[config.mk]
export PLATFORM = asap7
export DESIGN_NAME = vga_scan
export DESIGN_NICKNAME = d
export VERILOG_FILES = /design/src/rtl/vga_pkg.sv /design/src/rtl/vga_timing.sv /design/src/rtl/vga_scan.sv
export SDC_FILE = /design/constraint.sdc
export NUM_CORES = 1
export LEC_CHECK = 0
export BUFFER_PORTS_ARGS = -buffer_cell BUFx2_ASAP7_75t_R
export CORE_UTILIZATION = 50
export CORNER = BC
export CTS_BUF_LIST = BUFx4_ASAP7_75t_R BUFx8_ASAP7_75t_R
export DETAILED_ROUTE_END_ITERATION = 10
export HOLD_SLACK_MARGIN = 3.0
export PLACE_DENSITY = 0.7
export SYNTH_ARGS = -nofsm -noshare
export SYNTH_HDL_FRONTEND = slang
export SYNTH_SLANG_ARGS = --single-unit
[constraint.sdc]
# times in ps, capacitances in fF
create_clock -name clk -period 400 [get_ports clk]
set_input_delay 60 -clock clk [delete_from_list [all_inputs] [get_ports clk]]
set_output_delay 60 -clock clk [all_outputs]
set_load 0.5 [all_outputs]
[src/rtl/vga_pkg.sv]
// Shared constants for the 640x480@60 scan-out path: raster timing,
// framebuffer geometry, colour field layout and VRAM block organisation.
package vga_pkg;

  // Raster timing (pixel clocks / lines)
  localparam int VGA_H_ACTIVE = 640;
  localparam int VGA_H_FP     = 16;
  localparam int VGA_H_SYNC   = 96;
  localparam int VGA_H_BP     = 48;
  localparam int VGA_H_TOTAL  = VGA_H_ACTIVE + VGA_H_FP + VGA_H_SYNC + VGA_H_BP;

  localparam int VGA_V_ACTIVE = 480;
  localparam int VGA_V_FP     = 10;
  localparam int VGA_V_SYNC   = 2;
  localparam int VGA_V_BP     = 33;
  localparam int VGA_V_TOTAL  = VGA_V_ACTIVE + VGA_V_FP + VGA_V_SYNC + VGA_V_BP;

  // Framebuffer: each stored pixel covers a 4x4 block of the screen
  localparam int VGA_FB_WIDTH = VGA_H_ACTIVE / 4;

  // Counter and address widths
  localparam int CNT_W  = 10;
  localparam int ADDR_W = 15;

  // VRAM: 5 blocks of 4K bits, addr[14:12] selects the block
  localparam int VRAM_BLOCKS     = 5;
  localparam int VRAM_BLOCK_BITS = 4096;
  localparam int VRAM_OFFSET_W   = 12;

  // Colour fields, packed {red, green, blue}
  localparam int RED_W   = 2;
  localparam int GREEN_W = 3;
  localparam int BLUE_W  = 3;
  localparam int RGB_W   = RED_W + GREEN_W + BLUE_W;

  typedef struct packed {
    logic [RED_W-1:0]   red;
    logic [GREEN_W-1:0] green;
    logic [BLUE_W-1:0]  blue;
  } rgb_t;

  localparam logic [RGB_W-1:0] VGA_FG_COLOR = 8'hFF;
  localparam logic [RGB_W-1:0] VGA_BG_COLOR = 8'h00;

endpackage

[src/rtl/vga_timing.sv]
// Raster counters and region decode. Besides the current-state flags it
// exposes the next horizontal count and next-cycle visibility, so the
// address register can be loaded in step with the counters.
module vga_timing
  import vga_pkg::*;
#(
  parameter int H_ACTIVE = VGA_H_ACTIVE,
  parameter int H_FP     = VGA_H_FP,
  parameter int H_SYNC   = VGA_H_SYNC,
  parameter int H_BP     = VGA_H_BP,
  parameter int V_ACTIVE = VGA_V_ACTIVE,
  parameter int V_FP     = VGA_V_FP,
  parameter int V_SYNC   = VGA_V_SYNC,
  parameter int V_BP     = VGA_V_BP
) (
  input  logic             clk,
  input  logic             reset,
  output logic [CNT_W-1:0] v_cnt,
  output logic [CNT_W-1:0] h_nxt,
  output logic             visible,
  output logic             visible_nxt,
  output logic             hsync_raw,
  output logic             vsync_raw,
  output logic             line_end,
  output logic             frame_wrap,
  output logic             first_pix
);

  localparam int H_TOTAL = H_ACTIVE + H_FP + H_SYNC + H_BP;
  localparam int V_TOTAL = V_ACTIVE + V_FP + V_SYNC + V_BP;

  localparam logic [CNT_W-1:0] H_LAST   = CNT_W'(H_TOTAL - 1);
  localparam logic [CNT_W-1:0] V_LAST   = CNT_W'(V_TOTAL - 1);
  localparam logic [CNT_W-1:0] H_ACT    = CNT_W'(H_ACTIVE);
  localparam logic [CNT_W-1:0] V_ACT    = CNT_W'(V_ACTIVE);
  localparam logic [CNT_W-1:0] HS_BEGIN = CNT_W'(H_ACTIVE + H_FP);
  localparam logic [CNT_W-1:0] HS_END   = CNT_W'(H_ACTIVE + H_FP + H_SYNC);
  localparam logic [CNT_W-1:0] VS_BEGIN = CNT_W'(V_ACTIVE + V_FP);
  localparam logic [CNT_W-1:0] VS_END   = CNT_W'(V_ACTIVE + V_FP + V_SYNC);

  logic [CNT_W-1:0] h_cnt_q, h_cnt_d;
  logic [CNT_W-1:0] v_cnt_q, v_cnt_d;

  // Next state of the horizontal and vertical counters
  always_comb begin
    line_end   = (h_cnt_q == H_LAST);
    frame_wrap = line_end && (v_cnt_q == V_LAST);
    h_cnt_d    = line_end ? '0 : h_cnt_q + 1'b1;
    v_cnt_d    = v_cnt_q;
    if (frame_wrap) begin
      v_cnt_d = '0;
    end else if (line_end) begin
      v_cnt_d = v_cnt_q + 1'b1;
    end
  end

  // Region decode for the current and the next counter state
  always_comb begin
    visible     = (h_cnt_q < H_ACT) && (v_cnt_q < V_ACT);
    visible_nxt = (h_cnt_d < H_ACT) && (v_cnt_d < V_ACT);
    hsync_raw   = !((h_cnt_q >= HS_BEGIN) && (h_cnt_q < HS_END));
    vsync_raw   = !((v_cnt_q >= VS_BEGIN) && (v_cnt_q < VS_END));
    first_pix   = (h_cnt_q == '0) && (v_cnt_q == '0);
  end

  assign v_cnt = v_cnt_q;
  assign h_nxt = h_cnt_d;

  // Counter registers
  always_ff @(posedge clk or negedge reset) begin
    if (!reset) begin
      h_cnt_q <= '0;
      v_cnt_q <= '0;
    end else begin
      h_cnt_q <= h_cnt_d;
      v_cnt_q <= v_cnt_d;
    end
  end

endmodule

[src/rtl/vga_scan.sv]
// Display-side VRAM consumer: raster timing, multiplier-free pixel address
// generation and a two-stage pipeline turning the 1-bit pixel into RGB+sync.
// Output at any clk reflects the counter state two clks earlier.
module vga_scan
  import vga_pkg::*;
#(
  parameter int               H_ACTIVE = VGA_H_ACTIVE,
  parameter int               H_FP     = VGA_H_FP,
  parameter int               H_SYNC   = VGA_H_SYNC,
  parameter int               H_BP     = VGA_H_BP,
  parameter int               V_ACTIVE = VGA_V_ACTIVE,
  parameter int               V_FP     = VGA_V_FP,
  parameter int               V_SYNC   = VGA_V_SYNC,
  parameter int               V_BP     = VGA_V_BP,
  parameter int               FB_WIDTH = H_ACTIVE / 4,
  parameter logic [RGB_W-1:0] FG_COLOR = VGA_FG_COLOR,
  parameter logic [RGB_W-1:0] BG_COLOR = VGA_BG_COLOR
) (
  input  logic               clk,
  input  logic               reset,
  input  logic               vram_data,
  output logic [ADDR_W-1:0]  vga_address,
  output logic [RED_W-1:0]   red,
  output logic [GREEN_W-1:0] green,
  output logic [BLUE_W-1:0]  blue,
  output logic               hsync,
  output logic               vsync,
  output logic               blank,
  output logic               frame_start
);

  localparam logic [ADDR_W-1:0] FB_STEP = ADDR_W'(FB_WIDTH);
  localparam logic [CNT_W-1:0]  V_ACT   = CNT_W'(V_ACTIVE);

  logic [CNT_W-1:0] v_cnt;
  logic [CNT_W-1:0] h_nxt;
  logic             visible, visible_nxt;
  logic             hsync_raw, vsync_raw;
  logic             line_end, frame_wrap, first_pix;

  vga_timing #(
    .H_ACTIVE (H_ACTIVE),
    .H_FP     (H_FP),
    .H_SYNC   (H_SYNC),
    .H_BP     (H_BP),
    .V_ACTIVE (V_ACTIVE),
    .V_FP     (V_FP),
    .V_SYNC   (V_SYNC),
    .V_BP     (V_BP)
  ) u_timing (
    .clk         (clk),
    .reset       (reset),
    .v_cnt       (v_cnt),
    .h_nxt       (h_nxt),
    .visible     (visible),
    .visible_nxt (visible_nxt),
    .hsync_raw   (hsync_raw),
    .vsync_raw   (vsync_raw),
    .line_end    (line_end),
    .frame_wrap  (frame_wrap),
    .first_pix   (first_pix)
  );

  logic [ADDR_W-1:0] row_base_q, row_base_d;
  logic [ADDR_W-1:0] vga_address_q, vga_address_d;
  logic              vis_p1_q, vis_p1_d;
  logic              hs_p1_q, hs_p1_d;
  logic              vs_p1_q, vs_p1_d;
  logic              fs_p1_q, fs_p1_d;
  rgb_t              rgb_p2_q, rgb_p2_d;
  logic              hsync_p2_q, hsync_p2_d;
  logic              vsync_p2_q, vsync_p2_d;
  logic              blank_p2_q, blank_p2_d;
  logic              fs_p2_q, fs_p2_d;

  // Stage 0: row base steps one framebuffer row every 4 visible lines;
  // the address is built from next-state values so it tracks the counters.
  always_comb begin
    row_base_d = row_base_q;
    if (frame_wrap) begin
      row_base_d = '0;
    end else if (line_end && (v_cnt[1:0] == 2'd3) && (v_cnt < V_ACT)) begin
      row_base_d = row_base_q + FB_STEP;
    end
    vga_address_d = visible_nxt ? row_base_d + ADDR_W'(h_nxt[CNT_W-1:2]) : '0;
  end

  // Stage 1: hold control flags for the one-clk VRAM read
  always_comb begin
    vis_p1_d = visible;
    hs_p1_d  = hsync_raw;
    vs_p1_d  = vsync_raw;
    fs_p1_d  = first_pix;
  end

  // Stage 2: colour lookup with blanking, sync/blank aligned to rgb
  always_comb begin
    rgb_p2_d   = '0;
    if (vis_p1_q) begin
      rgb_p2_d = vram_data ? rgb_t'(FG_COLOR) : rgb_t'(BG_COLOR);
    end
    hsync_p2_d = hs_p1_q;
    vsync_p2_d = vs_p1_q;
    blank_p2_d = !vis_p1_q;
    fs_p2_d    = fs_p1_q;
  end

  // Pipeline registers; reset returns outputs to idle immediately
  always_ff @(posedge clk or negedge reset) begin
    if (!reset) begin
      row_base_q    <= '0;
      vga_address_q <= '0;
      vis_p1_q      <= 1'b0;
      hs_p1_q       <= 1'b1;
      vs_p1_q       <= 1'b1;
      fs_p1_q       <= 1'b0;
      rgb_p2_q      <= '0;
      hsync_p2_q    <= 1'b1;
      vsync_p2_q    <= 1'b1;
      blank_p2_q    <= 1'b1;
      fs_p2_q       <= 1'b0;
    end else begin
      row_base_q    <= row_base_d;
      vga_address_q <= vga_address_d;
      vis_p1_q      <= vis_p1_d;
      hs_p1_q       <= hs_p1_d;
      vs_p1_q       <= vs_p1_d;
      fs_p1_q       <= fs_p1_d;
      rgb_p2_q      <= rgb_p2_d;
      hsync_p2_q    <= hsync_p2_d;
      vsync_p2_q    <= vsync_p2_d;
      blank_p2_q    <= blank_p2_d;
      fs_p2_q       <= fs_p2_d;
    end
  end

  assign vga_address = vga_address_q;
  assign red         = rgb_p2_q.red;
  assign green       = rgb_p2_q.green;
  assign blue        = rgb_p2_q.blue;
  assign hsync       = hsync_p2_q;
  assign vsync       = vsync_p2_q;
  assign blank       = blank_p2_q;
  assign frame_start = fs_p2_q;

endmodule
After elaboration in Yosys (flattened, before gate mapping):

Index checks and enable logic that the tools add are counted.

* flip-flop bits (word level): 66
* input bits: 3
* output and inout port bits: 27
* logic and storage cells: 51

* add/sub/neg operators: 4
* $lt $le $gt $ge: 8
* equal/unequal tests: 3
* muxes and demuxes: 8
* reduce and logical (&&, ||, !) cells: 13

Operator list (number)
* 15-bit 2-to-1 mux: 3
* 10-bit less-than comparator, second input constant: 3
* 10-bit by 9-bit less-than comparator with 1-bit output, second input constant: 3
* 10-bit 2-to-1 mux: 3
* 10-bit by 1-bit adder with 10-bit output, second input constant: 2
* 10-bit == test, second input constant: 2
* 10-bit logical NOT: 2
* 8-bit 2-to-1 mux: 2
* 15-bit by 8-bit adder with 15-bit output: 1
* 15-bit by 8-bit adder with 15-bit output, second input constant: 1
* 10-bit greater-or-equal comparator, second input constant: 1
* 10-bit by 9-bit greater-or-equal comparator with 1-bit output, second input constant: 1
* 1-bit logical AND: 8
* 1-bit logical NOT: 3
* 2-bit == test, second input constant: 1

Logic depth before layout (Yosys ltp):

Gate-level depths: netlist of the first run.

* depth in word-level cells: 7
* mapped depth: 13
* depth with buffers taken out: 12

By module:

From an unflattened synthesis of the first run, not the netlist that was laid out.

* cells, all modules: 335
* area, all modules: 48.464 um^2

By module, submodules not included
* vga_scan: instances 1, cells each 214, area each 31.332 um^2, sequential area each 14.784 um^2
* vga_timing: instances 1, cells each 121, area each 17.132 um^2, sequential area each 7.582 um^2

Least setup slack after synthesis of the first run:

Ideal clock, no wire load.

* kind: reg-to-reg
* start point: register u_timing.h_cnt_q[0]
* end point: register vga_address_q[14] (netlist: vga_address[14])
* library setup time: 14.6 ps
* arrival time: 336.6 ps
* required time: 385.4 ps
* path slack: 48.7 ps
* stages on the path, launching flop included: 13
* path buffers: 2
* clock period less this slack: 351.3 ps
* cell sequence: DFFASRHQNx1 -> OR5x1 -> BUFx3 -> OR5x1 -> BUFx3 -> OR3x2 -> OR3x2 -> OR3x1 -> OR2x2 -> XOR2x2 -> AND2x2 -> XOR2x1 -> AND2x4

* cells in the longest elaborated chain, start to end: 7
* elaborated cells on any way between the ends: 15
* classes of those cells: 2 x add/sub; 2 x order compare; 1 x eq/ne; 6 x mux; 4 x reduce/logical

RTL lines
* start, declared: RTL line vga_timing.sv:41 `logic [CNT_W-1:0] h_cnt_q, h_cnt_d;`
* start signal, assigned: RTL line vga_timing.sv:75 `h_cnt_q <= h_cnt_d;`
* 10-bit == test *: RTL line vga_timing.sv:46 `line_end = (h_cnt_q == H_LAST);`
* 1-bit logical AND (2 in a row): RTL line vga_scan.sv:82 `end else if (line_end && (v_cnt[1:0] == 2'd3) && (v_cnt < V_ACT)) begin`
* 15-bit 2-to-1 mux: RTL line vga_scan.sv:82
* 15-bit 2-to-1 mux *: RTL line vga_scan.sv:80 `if (frame_wrap) begin`
* via row_base_d[14]: RTL line vga_scan.sv:64 `logic [ADDR_W-1:0] row_base_q, row_base_d;`
* 15-bit by 8-bit adder with 15-bit output *: RTL line vga_scan.sv:85 `vga_address_d = visible_nxt ? row_base_d + ADDR_W'(h_nxt[CNT_W-1:2]) : '0;`
* 15-bit 2-to-1 mux *: RTL line vga_scan.sv:85
* via vga_address_d[14]: RTL line vga_scan.sv:65 `logic [ADDR_W-1:0] vga_address_q, vga_address_d;`
* end signal, assigned: RTL line vga_scan.sv:124 `vga_address_q <= vga_address_d;`
* end, declared: RTL line vga_scan.sv:65

The timed path passes the listed nets; every way through them passes the cells marked *.

Worst setup path in the final report of the first run:

* start point: register u_timing.h_cnt_q[1]
* end point: register vga_address_q[0] (netlist: vga_address[0])

* elaborated cells on any way between the ends: 15
* classes of those cells: 2 x add/sub; 2 x order compare; 1 x eq/ne; 6 x mux; 4 x reduce/logical

RTL lines
* 10-bit == test *: RTL line vga_timing.sv:46
* 10-bit 2-to-1 mux or 1-bit logical AND (tied branches): RTL line vga_timing.sv:52, vga_timing.sv:47
* 10-bit 2-to-1 mux *: RTL line vga_timing.sv:50 `if (frame_wrap) begin`
* via u_timing.v_cnt_d[9]: RTL line vga_timing.sv:42 `logic [CNT_W-1:0] v_cnt_q, v_cnt_d;`
* 10-bit by 9-bit less-than comparator with 1-bit output *: RTL line vga_timing.sv:60 `visible_nxt = (h_cnt_d < H_ACT) && (v_cnt_d < V_ACT);`
* 1-bit logical AND *: RTL line vga_timing.sv:60
* 15-bit 2-to-1 mux *: RTL line vga_scan.sv:85
* via vga_address_d[0]: RTL line vga_scan.sv:65

Marked as above.

==> Implementation_results.wiki, run 1 <==
{| class="wikitable"
! Metric !! Value
|-
| Predominant post-synthesis flop cell || DFFASRHQNx1
|-
| DR pass1 iterations || 2
|-
| Slowest library cell on the worst path || DFFASRHQNx1
|-
| Effective utilization at floorplan || 51.7%
|-
| Clock transition at the register clock pins on the worst setup and hold paths after CTS || 15 ps
|-
| Number of top-level design ports || 30
|-
| Logic pwr share || 4.0%
|-
| Pin count of the biggest net entering global routing || 40
|-
| # clock sinks || 59
|-
| Synth warnings || 1
|-
| Cell Int Power || 0.000224 W
|-
| Crit Path Class || reg2reg
|-
| Fmax || 2780 MHz
|-
| Max-slew headroom at the worst pin || 58.7%
|-
| Peak ir drop on the vdd network || 0.00253 V
|-
| Post-CTS Hold Buffers || 0
|-
| Clock buffer count from CTS || 9
|-
| Post-CTS Setup Bufs || 0
|-
| Top cell types by occurrence after synthesis || DFFASRHQNx1, INVx1, AND2x2, BUFx2, XNOR2x2
|-
| Startpoint type of the worst setup path || register
|-
| Post-layout nets || 433
|-
| Largest area contributor in the netlist || DFFASRHQNx1
|-
| Chip Height || 12.0 um
|-
| Max-cap violations || 0
|-
| Maximum fanout along the worst path || 13
|-
| Netlist area before placement || 50.0 um^2
|-
| Number of standard cells after synthesis || 345
|-
| Clock share of power || 53.5%
|-
| Clk Tree Root Cell || BUFx4
|-
| Required time of the worst setup path || 432 ps
|-
| Flop2flop setup slack || 40 ps
|-
| Detailed-route vias per instance || 6.23
|-
| Number of placement rows || 36
|-
| Maximum root-to-sink buffer count || 2
|-
| Power per unit of standard cell area || 5440 mW/mm^2
|-
| CTS H-tree depth || 3
|-
| Sequential fraction of design power || 42.5%
|-
| Core Area || 96.6 um^2
|-
| Share of synthesized area occupied by flip-flops and latches || 44.8%
|-
| Detailed-route DRC error count || 0
|-
| Sw power || 0.0000883 W
|-
| First-pass GRT wire length || 1350 um
|-
| Final weighted congestion in routability-driven placement || 0.544
|-
| Post-synth ARST share || 100%
|-
| Post-CTS resize count || 0
|-
| DIE WIDTH || 12.0 um
|-
| CP Cell Sequence || OR4x1, OR4x1, OR3x1, OR2x2, OR3x1, XOR2x2, AND2x2, AOI211x1, BUFx3, AND2x2
|-
| Antenna cell count || 0
|-
| HP Class || in2reg
|-
| Final Skew || 2.75 ps
|-
| Vias in the first global route || 2876
|-
| Slew at the pin closest to its max-slew limit || 132 ps
|-
| Share of the synthesized area in the top cell type || 44.8%
|-
| Synthesized area divided by synthesized cell count || 0.145 um^2
|-
| Total Routed Length || 809 um
|-
| Final setup fails || 0
|-
| RSZ-0062 raised after global routing || false
|-
| Remaining number of nets flagged by the antenna check after routing || 0
|-
| LEAKAGE || 30.9 nW
|-
| Count of different cell masters after synthesis || 35
|-
| Most common cell in the netlist || DFFASRHQNx1
|-
| Fin Setup TNS || 0 ps
|-
| Power Total || 0.000313 W
|-
| Post-DP HPWL || 613 um
|-
| Final worst path period share || 90.0%
|-
| Layout cell share with drive strength beyond 1 || 35.0%
|-
| Final Max Slew Viols || 0
|-
| Run status || finished clean
|-
| Area growth from synthesis to layout || 15.0%
|-
| Overall Global Routing Usage || 7.14%
|-
| Detailed router's first-iteration violation count || 91
|-
| Switching share of total power || 28.2%
|-
| Number of placed instances, taps included || 491
|-
| CTS tree || done
|-
| Final Core Density || 59.5%
|-
| Buffers added on ports || 29
|-
| DR vias || 3154
|-
| Later-pin clock latency in the skew report || 46 ps
|-
| Average routed wire per standard cell || 1.60 um
|-
| Endpoint type of the worst setup path || register
|-
| Area contributors post-synth || DFFASRHQNx1, XNOR2x2, INVx1
|-
| Grt total ovfl || 0
|-
| Flop and latch count out of synthesis || 59
|-
| Die area || 144 um^2
|-
| Final critical delay including setup and external delays || 360 ps
|-
| Non-filler cells, final || 506
|-
| Highest cell delay on the worst timing path || 57 ps
|-
| Arrival time of the worst setup path || 392 ps
|-
| Final-report hold violation count || 0
|}
==> power by group through the flow <==
stage               combinational [W]  clock (W)  sequential (W)
floorplan                  0.00000693          0        0.000136
global placement            0.0000123          0        0.000136
detailed placement          0.0000124          0        0.000136
CTS                         0.0000124   0.000171        0.000133
global route                0.0000137   0.000177        0.000133
finish                      0.0000125   0.000167        0.000133
==> per-stage QoR <==
stage               setup WS, ps  hold WS, ps  area [um^2]
floorplan                   48.7         28.7         52.5
global placement            43.4         29.3         55.9
detailed placement          42.1         29.6         55.9
CTS                         39.1         25.8         57.5
global route                29.6         23.9         57.5
finish                      40.1         26.8         57.5
==> cell type report <==
class | count | area (um^2)
Tap cell | 72 | 2.10
Inverter | 50 | 2.19
Clock buffer | 13 | 1.47
Clock inverter | 2 | 0.131
Timing Repair Buffer | 37 | 2.81
Fill cell | 518 | 39.1
Sequential cell | 59 | 22.4
Multi-Input combinational cell | 214 | 23.8
Tie cell | 59 | 2.58
==> logic make-up (layout without fill, tap and decap cells) <==
family,Yosys count,in the layout,share of synthesized area (%)
AND/OR/NAND/NOR,130,130,25.0
adder cells (fa/ha/maj),4,4,1.05
AO/OA/AOI/OAI,49,49,11.6
other,1,59,0.0875
XOR/XNOR,31,31,9.98
flip-flops,59,59,44.8
buffers and inverters,71,102,7.50
==> worst max-delay path: cells and delay by family (launching register included) <==
family / cells / cell delay (ps)
simple gates: 7 / 187
buf+inv: 1 / 27
xor+xnor: 1 / 19
compound gates: 1 / 54
flops: 1 / 57
==> state kept, by name, indices dropped and copies added (netlist names) <==
name / cells
hsync: 1
u_timing.h_cnt_q: 10
u_timing.v_cnt: 10
vga_address: 15
blue: 1
frame_start: 1
row_base_q: 15
vis_p1_q: 1
vs_p1_q: 1
vsync: 1
blank: 1
hs_p1_q: 1
fs_p1_q: 1
==> cells in the final DEF (no fill, tap or decap), types with 5 or more instances in the layout <==
master / netlist / layout
BUFx4: 0 / 11
XNOR2x2: 18 / 18
XOR2x2: 12 / 12
OA211x2: 5 / 5
DFFASRHQNx1: 59 / 59
AND3x1: 12 / 12
OR2x2: 14 / 14
NAND2x1: 17 / 17
INVx1: 50 / 50
OA21x2: 17 / 17
OR5x1: 5 / 5
OR3x1: 13 / 13
BUFx3: 2 / 8
OAI21x1: 11 / 11
TIEHIx1: 1 / 59
OR4x1: 11 / 11
AND2x2: 23 / 23
NOR2x1: 12 / 12
BUFx2: 19 / 29
AO21x1: 6 / 6
AND4x1: 9 / 9
==> final timing paths <==
check	cells after the start	end	startpoint
worst min-delay path	2	blue[1]	vram_data
max in group asynchronous	2	u_timing.v_cnt[7]	reset
worst max register to register	10	vga_address[0]	u_timing.h_cnt_q[1]
worst max-delay path	10	vga_address[0]	u_timing.h_cnt_q[1]
min in group asynchronous	1	vga_address[4]	reset
worst min register to register	0	blank	vis_p1_q
==> layer usage <==
metal / global-route usage (%) / routed length (um)
M7: 0 / 0
M6: 0 / 0
M5: 1.77 / 16
M4: 2.55 / 70
M3: 14.4 / 411
M2: 16.1 / 311
Note: power is estimated with default switching activity, not from simulation.
==> run 2, diff against run 1 <==
==> constraint.sdc (replaced) <==
# times in ps, capacitances in fF
create_clock -name clk -period 460 [get_ports clk]
set_input_delay 69 -clock clk [delete_from_list [all_inputs] [get_ports clk]]
set_output_delay 69 -clock clk [all_outputs]
set_load 0.5 [all_outputs]
==> run 2 against run 1 <==
Die area is the same. Largest cell class unchanged. Core utilization is 1.1 points lower. First-iteration DRC count grew 1.1%. Sequential share of layout area is 0.72 points higher.
==> Implementation_results.wiki, run 2 (synthesized netlist as in run 1, its figures left out) <==
{| class="wikitable"
! Metric !! Value
|-
| Effective utilization at floorplan || 51.7% (unchanged)
|-
| R2r startpoint || u_timing.h_cnt_q[0]
|-
| Total Routed Length || 786 um (-2.8%)
|-
| Post-DP HPWL || 586 um (-4.5%)
|-
| Final Skew || 3.22 ps (+0.465 ps)
|-
| Chip Height || 12.0 um (unchanged)
|-
| Register area || 22.4 um^2 (unchanged)
|-
| Final weighted congestion in routability-driven placement || 0.541 (-0.48%)
|-
| Clock transition at the register clock pins on the worst setup and hold paths after CTS || 15 ps (about the same)
|-
| Maximum fanout along the worst path || 9 (-4)
|-
| Remaining number of nets flagged by the antenna check after routing || 0 (unchanged)
|-
| Antenna cell count || 0 (unchanged)
|-
| Startpoint type of the worst setup path || register
|-
| Final Max Slew Viols || 0 (unchanged)
|-
| Layout cell share with drive strength beyond 1 || 33.6% (-1.4 points)
|-
| Highest cell delay on the worst timing path || 59 ps (+2 ps)
|-
| Fmax || 2680 MHz (-3.7%)
|-
| Power Total || 0.000247 W (-21%)
|-
| DR vias || 3170 (+0.51%)
|-
| HP Class || reg2reg
|-
| Vias in the first global route || 2909 (+1.1%)
|-
| DIE WIDTH || 12.0 um (unchanged)
|-
| Overall Global Routing Usage || 6.95% (-0.20 points)
|-
| Maximum root-to-sink buffer count || 2 (unchanged)
|-
| Peak ir drop on the vdd network || 0.00155 V (-39%)
|-
| Clk Tree Root Cell || BUFx4
|-
| Buffers added on ports || 29 (unchanged)
|-
| Final critical delay including setup and external delays || 374 ps (+13.9 ps)
|-
| Post-CTS Setup Bufs || 0 (unchanged)
|-
| CTS tree || done
|-
| CTS H-tree depth || 3 (unchanged)
|-
| Worst reg-to-reg path cell count || 10 (unchanged)
|-
| RSZ-0062 raised after global routing || false
|-
| Slowest library cell on the worst path || DFFASRHQNx1
|-
| Pin count of the biggest net entering global routing || 60 (+50%)
|-
| Slew at the pin closest to its max-slew limit || 198 ps (+65.9 ps)
|-
| Worst Hold Path Cells || 1 (-1)
|-
| DR pass1 iterations || 3 (+1)
|-
| Crit Path Class || reg2reg
|-
| Post-CTS Hold Buffers || 0 (unchanged)
|-
| Clock buffer count from CTS || 9 (unchanged)
|-
| Max-cap violations || 0 (unchanged)
|-
| Area growth from synthesis to layout || 12.9%
|-
| Number of top-level design ports || 30 (unchanged)
|-
| Commonest cells after routing, fill and taps aside || DFFASRHQNx1, TIEHIx1, INVx1
|-
| Number of buffer and inverter instances along the worst setup path || 0 (-1)
|-
| Core Area || 96.6 um^2 (unchanged)
|-
| First-pass GRT wire length || 1350 um (-0.15%)
|-
| Detailed-route DRC error count || 0 (unchanged)
|-
| Filler cell count || 503 (-2.9%)
|-
| Run status || finished clean
|-
| Number of placement rows || 36 (unchanged)
|-
| Endpoint type of the worst setup path || register
|-
| Detailed-route vias per instance || 6.38 (+2.3%)
|-
| Arrival time of the worst setup path || 406 ps (+14 ps)
|-
| # clock sinks || 59 (unchanged)
|-
| Required time of the worst setup path || 492 ps (+60 ps)
|-
| Later-pin clock latency in the skew report || 45 ps (about the same)
|-
| RR Endpoint || vga_address[14]
|-
| Power per unit of standard cell area || 4390 mW/mm^2 (-19%)
|-
| Die area || 144 um^2 (unchanged)
|-
| Post-CTS resize count || 0 (unchanged)
|-
| Average routed wire per standard cell || 1.58 um (-1.1%)
|-
| Detailed router's first-iteration violation count || 92 (+1.1%)
|-
| Min-Delay Startpoint || hs_p1_q
|-
| Grt total ovfl || 0 (unchanged)
|-
| Fin Setup TNS || 0 ps (unchanged)
|-
| CP Cell Sequence || OR5x1, OR5x1, OR3x2, OR3x2, OR3x1, OR2x2, XOR2x2, AND2x2, XOR2x1, AND2x4
|-
| Final-report hold violation count || 0 (unchanged)
|-
| Final worst path period share || 81.3% (-8.7 points)
|-
| LEAKAGE || 29.5 nW (-4.5%)
|-
| Hold-critical path endpoint || hsync
|-
| Max-slew headroom at the worst pin || 38.1% (-21 points)
|-
| Final setup fails || 0 (unchanged)
|-
| Area of the multi-input gates || 23.8 um^2 (unchanged)
|-
| Flop2flop setup slack || 86 ps (+46 ps)
|-
| Family of cells with the greatest summed delay on the critical path || simple AND/OR/NAND/NOR gates
|-
| Post-layout nets || 425 (-1.8%)
|}
## run 2: cell count changes in the layout (fill, tap and decap cells not counted)
cell,previous run,this run
INVx2,1,4
BUFx8,2,0
BUFx3,8,0
BUFx4,11,10
INVx3,1,0
## run 2: metal layers
layer  up-vias  wire length [um]  track usage (%)
M7           -                 0                0
M6           0                 0                0
M5           0                16             2.22
M4          26                59             1.55
M3         138               396             13.8
M2        1782               314             16.4
M1        1224                 -                -
## run 2: worst reg2reg max path, stage by stage, from the launching register on
cell and delay (ps):
DFFASRHQNx1 59, OR5x1 57, OR5x1 54, OR3x2 37, OR3x2 32, OR3x1 30
OR2x2 22, XOR2x2 24, AND2x2 17, XOR2x1 16, AND2x4 15
## run 2: metrics by stage
step | std cells | instance area [um^2] | utilization, % | setup slack (ps) | hold WS, ps
3_5_place_dp | 483 | 55.2 | 57.1 | 88.9 | 30.4
3_3_place_gp | 483 | 55.2 | 57.1 | 92.4 | 29.3
6_report | 497 | 56.4 | 58.4 | 86.2 | 28.8
2_1_floorplan | 403 | 52.5 | - | 109 | 28.7
4_1_cts | 497 | 56.4 | 58.4 | 87.2 | 29.3
5_1_grt | 497 | 56.4 | 58.4 | 79.4 | 29.8
## run 2: cell type report
type	count	share of cell area, %
clock buffer	10	1.81
tap	72	3.72
clock inverter	4	0.414
timing repair buffer	29	3.75
tie	59	4.57
inverter	50	3.88
multi-input combinational	214	42.2
sequential	59	39.6
## run 2: worst max-delay path by stage
| stage | start | end | slack (ps) | cells past startpoint |
|---|---|---|---|---|
| finish | u_timing.h_cnt_q[0] | vga_address[14] | 86 | 10 |
| global route | u_timing.h_cnt_q[0] | vga_address[14] | 79 | 10 |
| CTS | u_timing.h_cnt_q[0] | vga_address[14] | 87 | 10 |
| detailed placement | u_timing.h_cnt_q[0] | vga_address[14] | 89 | 10 |
| global placement | u_timing.h_cnt_q[0] | vga_address[14] | 92 | 10 |
| floorplan | u_timing.h_cnt_q[0] | vga_address[14] | 109 | 12 |
## run 2: power breakdown
group	total, W	internal (W)	switching [W]
clock network	0.000121	0.0000543	0.0000670
registers	0.000116	0.000116	0.0000000491
logic	0.0000106	0.00000158	0.00000899
==> run 3, diff against run 2 <==
--- a/config.mk
+++ b/config.mk
@@ -5,6 +5,7 @@
 export SDC_FILE = /design/constraint.sdc
 export NUM_CORES = 1
 export LEC_CHECK = 0
+export ABC_AREA = 1
 export BUFFER_PORTS_ARGS = -buffer_cell BUFx2_ASAP7_75t_R
 export CORE_UTILIZATION = 50
 export CORNER = BC
==> constraint.sdc (replaced) <==
# times in ps, capacitances in fF
create_clock -name clk -period 370 [get_ports clk]
set_input_delay 55.5 -clock clk [delete_from_list [all_inputs] [get_ports clk]]
set_output_delay 55.5 -clock clk [all_outputs]
set_load 0.5 [all_outputs]
==> run 3 against run 2 <==
Combinational power up 28%. First-iteration DRC count decreased by 27%. Non-clock buffer count grew 2. Die area rose by 9.2%. Design area rose by 12%. Critical path type unchanged. Largest power group unchanged.
==> Implementation_results.wiki, run 3 <==
{| class="wikitable"
! Metric !! Value
|-
| Post-CTS Hold Buffers || 0 (unchanged)
|-
| Logic pwr share || 4.1% (-0.2 points)
|-
| Flop and latch count out of synthesis || 59 (unchanged)
|-
| Clk Tree Root Cell || BUFx4
|-
| Number of buffer and inverter instances along the worst setup path || 0 (unchanged)
|-
| Sequential fraction of design power || 43.2% (-3.5 points)
|-
| # clock sinks || 59 (unchanged)
|-
| Maximum fanout along the worst path || 7 (-2)
|-
| Max-slew headroom at the worst pin || 61.4% (+23 points)
|-
| Clock share of power || 52.7% (+3.7 points)
|-
| Worst Slack Setup Final || 56.7 ps (-29.5 ps)
|-
| Commonest cells after routing, fill and taps aside || INVx1, DFFASRHQNx1, TIEHIx1
|-
| Crit Path Class || reg2reg
|-
| Synth warnings || 1 (unchanged)
|-
| Share of synthesized area occupied by flip-flops and latches || 40.3% (-4.5 points)
|-
| Endpoint type of the worst setup path || register
|-
| Share of the synthesized area in the top cell type || 40.3% (-4.5 points)
|-
| HP Class || in2reg
|-
| DIE WIDTH || 12.5 um (+4.5%)
|-
| Post-CTS resize count || 0 (unchanged)
|-
| Final setup fails || 0 (unchanged)
|-
| Arrival time of the worst setup path || 345 ps (-61 ps)
|-
| Average routed wire per standard cell || 1.52 um (-3.9%)
|-
| Slew at the pin closest to its max-slew limit || 123 ps (-74.7 ps)
|-
| Final-report hold violation count || 0 (unchanged)
|-
| Grt total ovfl || 0 (unchanged)
|-
| Later-pin clock latency in the skew report || 46 ps (about the same)
|-
| Layout cell share with drive strength beyond 1 || 24.8% (-8.8 points)
|-
| Detailed-route vias per instance || 5.94 (-6.8%)
|-
| LEAKAGE || 33.4 nW (+13%)
|-
| CP Cell Sequence || NOR2x2, NAND2x2, NOR2x2, NAND2x2, NOR2x2, AOI21x1, NAND2x1, XOR2x2, NAND2x1, OAI21x1, NAND2x2, AND2x4, NOR2x2
|-
| Synthesized area divided by synthesized cell count || 0.134 um^2 (-7.4%)
|-
| Max-cap violations || 0 (unchanged)
|-
| Family of cells with the greatest summed delay on the critical path || simple AND/OR/NAND/NOR gates
|-
| Pin count of the biggest net entering global routing || 34 (-43%)
|-
| Die area || 157 um^2 (+9.2%)
|-
| Chip Height || 12.5 um (+4.5%)
|-
| Predominant post-synthesis flop cell || DFFASRHQNx1
|-
| Slowest library cell on the worst path || DFFASRHQNx1
|-
| Worst-case setup slack after placement || 60.8 ps (-28.1 ps)
|-
| Leading cell type in the layout, fill and taps excluded || INVx1
|-
| Count of different cell masters after synthesis || 34 (-2.9%)
|-
| Area growth from synthesis to layout || 14.1%
|-
| Area contributors post-synth || DFFASRHQNx1, NOR2x1, INVx1
|-
| Largest area contributor in the netlist || DFFASRHQNx1
|-
| Most congested layer reported by global routing || M2
|-
| M2 routing resource usage after global routing || 16.5% (+0.029 points)
|-
| Remaining number of nets flagged by the antenna check after routing || 0 (unchanged)
|-
| Antenna cell count || 0 (unchanged)
|-
| Filler cell count || 555 (+10%)
|-
| CTS H-tree depth || 3 (unchanged)
|-
| Final Max Slew Viols || 0 (unchanged)
|-
| Maximum root-to-sink buffer count || 2 (unchanged)
|-
| Peak ir drop on the vdd network || 0.00212 V (+36%)
|-
| Cell Int Power || 0.000237 W (+38%)
|-
| Cell seen most often among critical-path stages || NOR2x2
|-
| Final weighted congestion in routability-driven placement || 0.541 (about the same)
|-
| Post-DP HPWL || 722 um (+23%)
|-
| Vias in the first global route || 3328 (+14%)
|-
| Fmax || 3190 MHz (+19%)
|-
| Highest cell delay on the worst timing path || 56 ps (-3 ps)
|-
| Switching share of total power || 28.7% (-2.0 points)
|-
| Final Skew || 3.44 ps (+0.216 ps)
|-
| RSZ-0062 raised after global routing || false
|-
| Final critical delay including setup and external delays || 313 ps (-60.5 ps)
|-
| Sw power || 0.0000955 W (+26%)
|-
| Number of placement rows || 38 (+5.6%)
|-
| Core Area || 107 um^2 (+11%)
|-
| CTS tree || done
|-
| Clock transition at the register clock pins on the worst setup and hold paths after CTS || 14 ps (about the same)
|-
| Required time of the worst setup path || 402 ps (-91 ps)
|-
| DR vias || 3470 (+9.5%)
|-
| Most common cell in the netlist || INVx1
|-
| Startpoint type of the worst setup path || register
|-
| M3 track demand over resource in global routing || 15.6% (+1.8 points)
|-
| Detailed router's first-iteration violation count || 67 (-27%)
|-
| Buffers added on ports || 29 (unchanged)
|-
| Netlist area before placement || 55.5 um^2 (+11%)
|-
| Number of top-level design ports || 30 (unchanged)
|-
| Run status || finished clean
|-
| DR pass1 iterations || 3 (unchanged)
|-
| Detailed-route DRC error count || 0 (unchanged)
|-
| Global routing usage on M4 || 1.74% (+0.20 points)
|-
| Final worst path period share || 84.7% (+3.4 points)
|-
| Post-layout nets || 507 (+19%)
|-
| Clock buffer count from CTS || 9 (unchanged)
|-
| Total Routed Length || 888 um (+13%)
|-
| Post-CTS Setup Bufs || 0 (unchanged)
|-
| Number of standard cells after synthesis || 414 (+20%)
|-
| Post-synth ARST share || 100% (unchanged)
|-
| Overall Global Routing Usage || 7.47% (+0.52 points)
|-
| Effective utilization at floorplan || 51.7% (-0.081 points)
|-
| First-pass GRT wire length || 1480 um (+10%)
|-
| Top cell types by occurrence after synthesis || INVx1, DFFASRHQNx1, NOR2x1, NAND2x1, XOR2x2
|-
| Fin Setup TNS || 0 ps (unchanged)
|-
| Power per unit of standard cell area || 5250 mW/mm^2 (+20%)
|}
[run 3: worst reg2reg max path, stage by stage (launching register included)]
cell and delay [ps]:
DFFASRHQNx1 56, NOR2x2 20, NAND2x2 21, NOR2x2 15, NAND2x2 25, NOR2x2 24
AOI21x1 23, NAND2x1 13, XOR2x2 30, NAND2x1 9, OAI21x1 25, NAND2x2 15
AND2x4 19, NOR2x2 6
[run 3: through the flow]
stage / hold slack [ps] / instance area, um^2 / cells / utilization, % / power [W]
after detailed placement: 31.4 / 61.8 / 569 / 57.5 / 0.000161
after global placement: 31.0 / 61.8 / 569 / 57.5 / 0.000161
after global routing: 17.3 / 63.4 / 584 / 59.0 / 0.000343
final: 19.2 / 63.4 / 584 / 59.0 / 0.000333
after floorplan: 29.7 / 58.1 / 472 / - / 0.000155
after CTS: 18.3 / 63.4 / 584 / 59.0 / 0.000335
[run 3: worst paths after layout]
path / startpoint / endpoint / slack (ps) / cells past startpoint
worst max-delay path: u_timing.h_cnt_q[0] / vga_address[14] / 57 / 13
worst min-delay path: vram_data / blue[1] / 19 / 3
worst max register to register: u_timing.h_cnt_q[0] / vga_address[14] / 57 / 13
worst min register to register: hs_p1_q / hsync / 31 / 1
max in group asynchronous: reset / vga_address[8] / 274 / 2
min in group asynchronous: reset / u_timing.v_cnt[0] / 23 / 1
[run 3: final cells by class]
class | instances | area [um^2] | area share [%]
Multi-Input combinational cell | 250 | 28.1 | 44.3
Clock inverter | 2 | 0.146 | 0.230
Tap cell | 76 | 2.22 | 3.50
Clock buffer | 13 | 1.40 | 2.21
Inverter | 94 | 4.27 | 6.74
Sequential cell | 59 | 22.4 | 35.3
Tie cell | 59 | 2.58 | 4.07
Timing Repair Buffer | 31 | 2.29 | 3.61
[run 3: layer usage]
metal  up-vias  wire length, um  share of wire, %
M1        1381                -                 -
M2        1943              338                38
M3         122              456                51
M4          24               66               7.4
M5           0               27               3.0
M6           0                0                 0
M7           -                0                 0
[run 3: cell families after synthesis]
logic type / count (synthesis) / synth area share [%]
AND/OR/NAND/NOR: 164 / 31.1
buffers and inverters: 104 / 9.03
AO/OA/AOI/OAI: 60 / 12.2
flip-flops: 59 / 40.3
XOR/XNOR: 23 / 6.64
adder cells (fa/ha/maj): 3 / 0.709
other: 1 / 0.0788
[run 3: power groups by stage]
stage / combinational, W / sequential [W] / clock (W)
after floorplan: 0.00000748 / 0.000147 / 0
after global routing: 0.0000148 / 0.000143 / 0.000185
after global placement: 0.0000134 / 0.000147 / 0
after CTS: 0.0000136 / 0.000144 / 0.000178
final: 0.0000136 / 0.000144 / 0.000175
after detailed placement: 0.0000136 / 0.000147 / 0
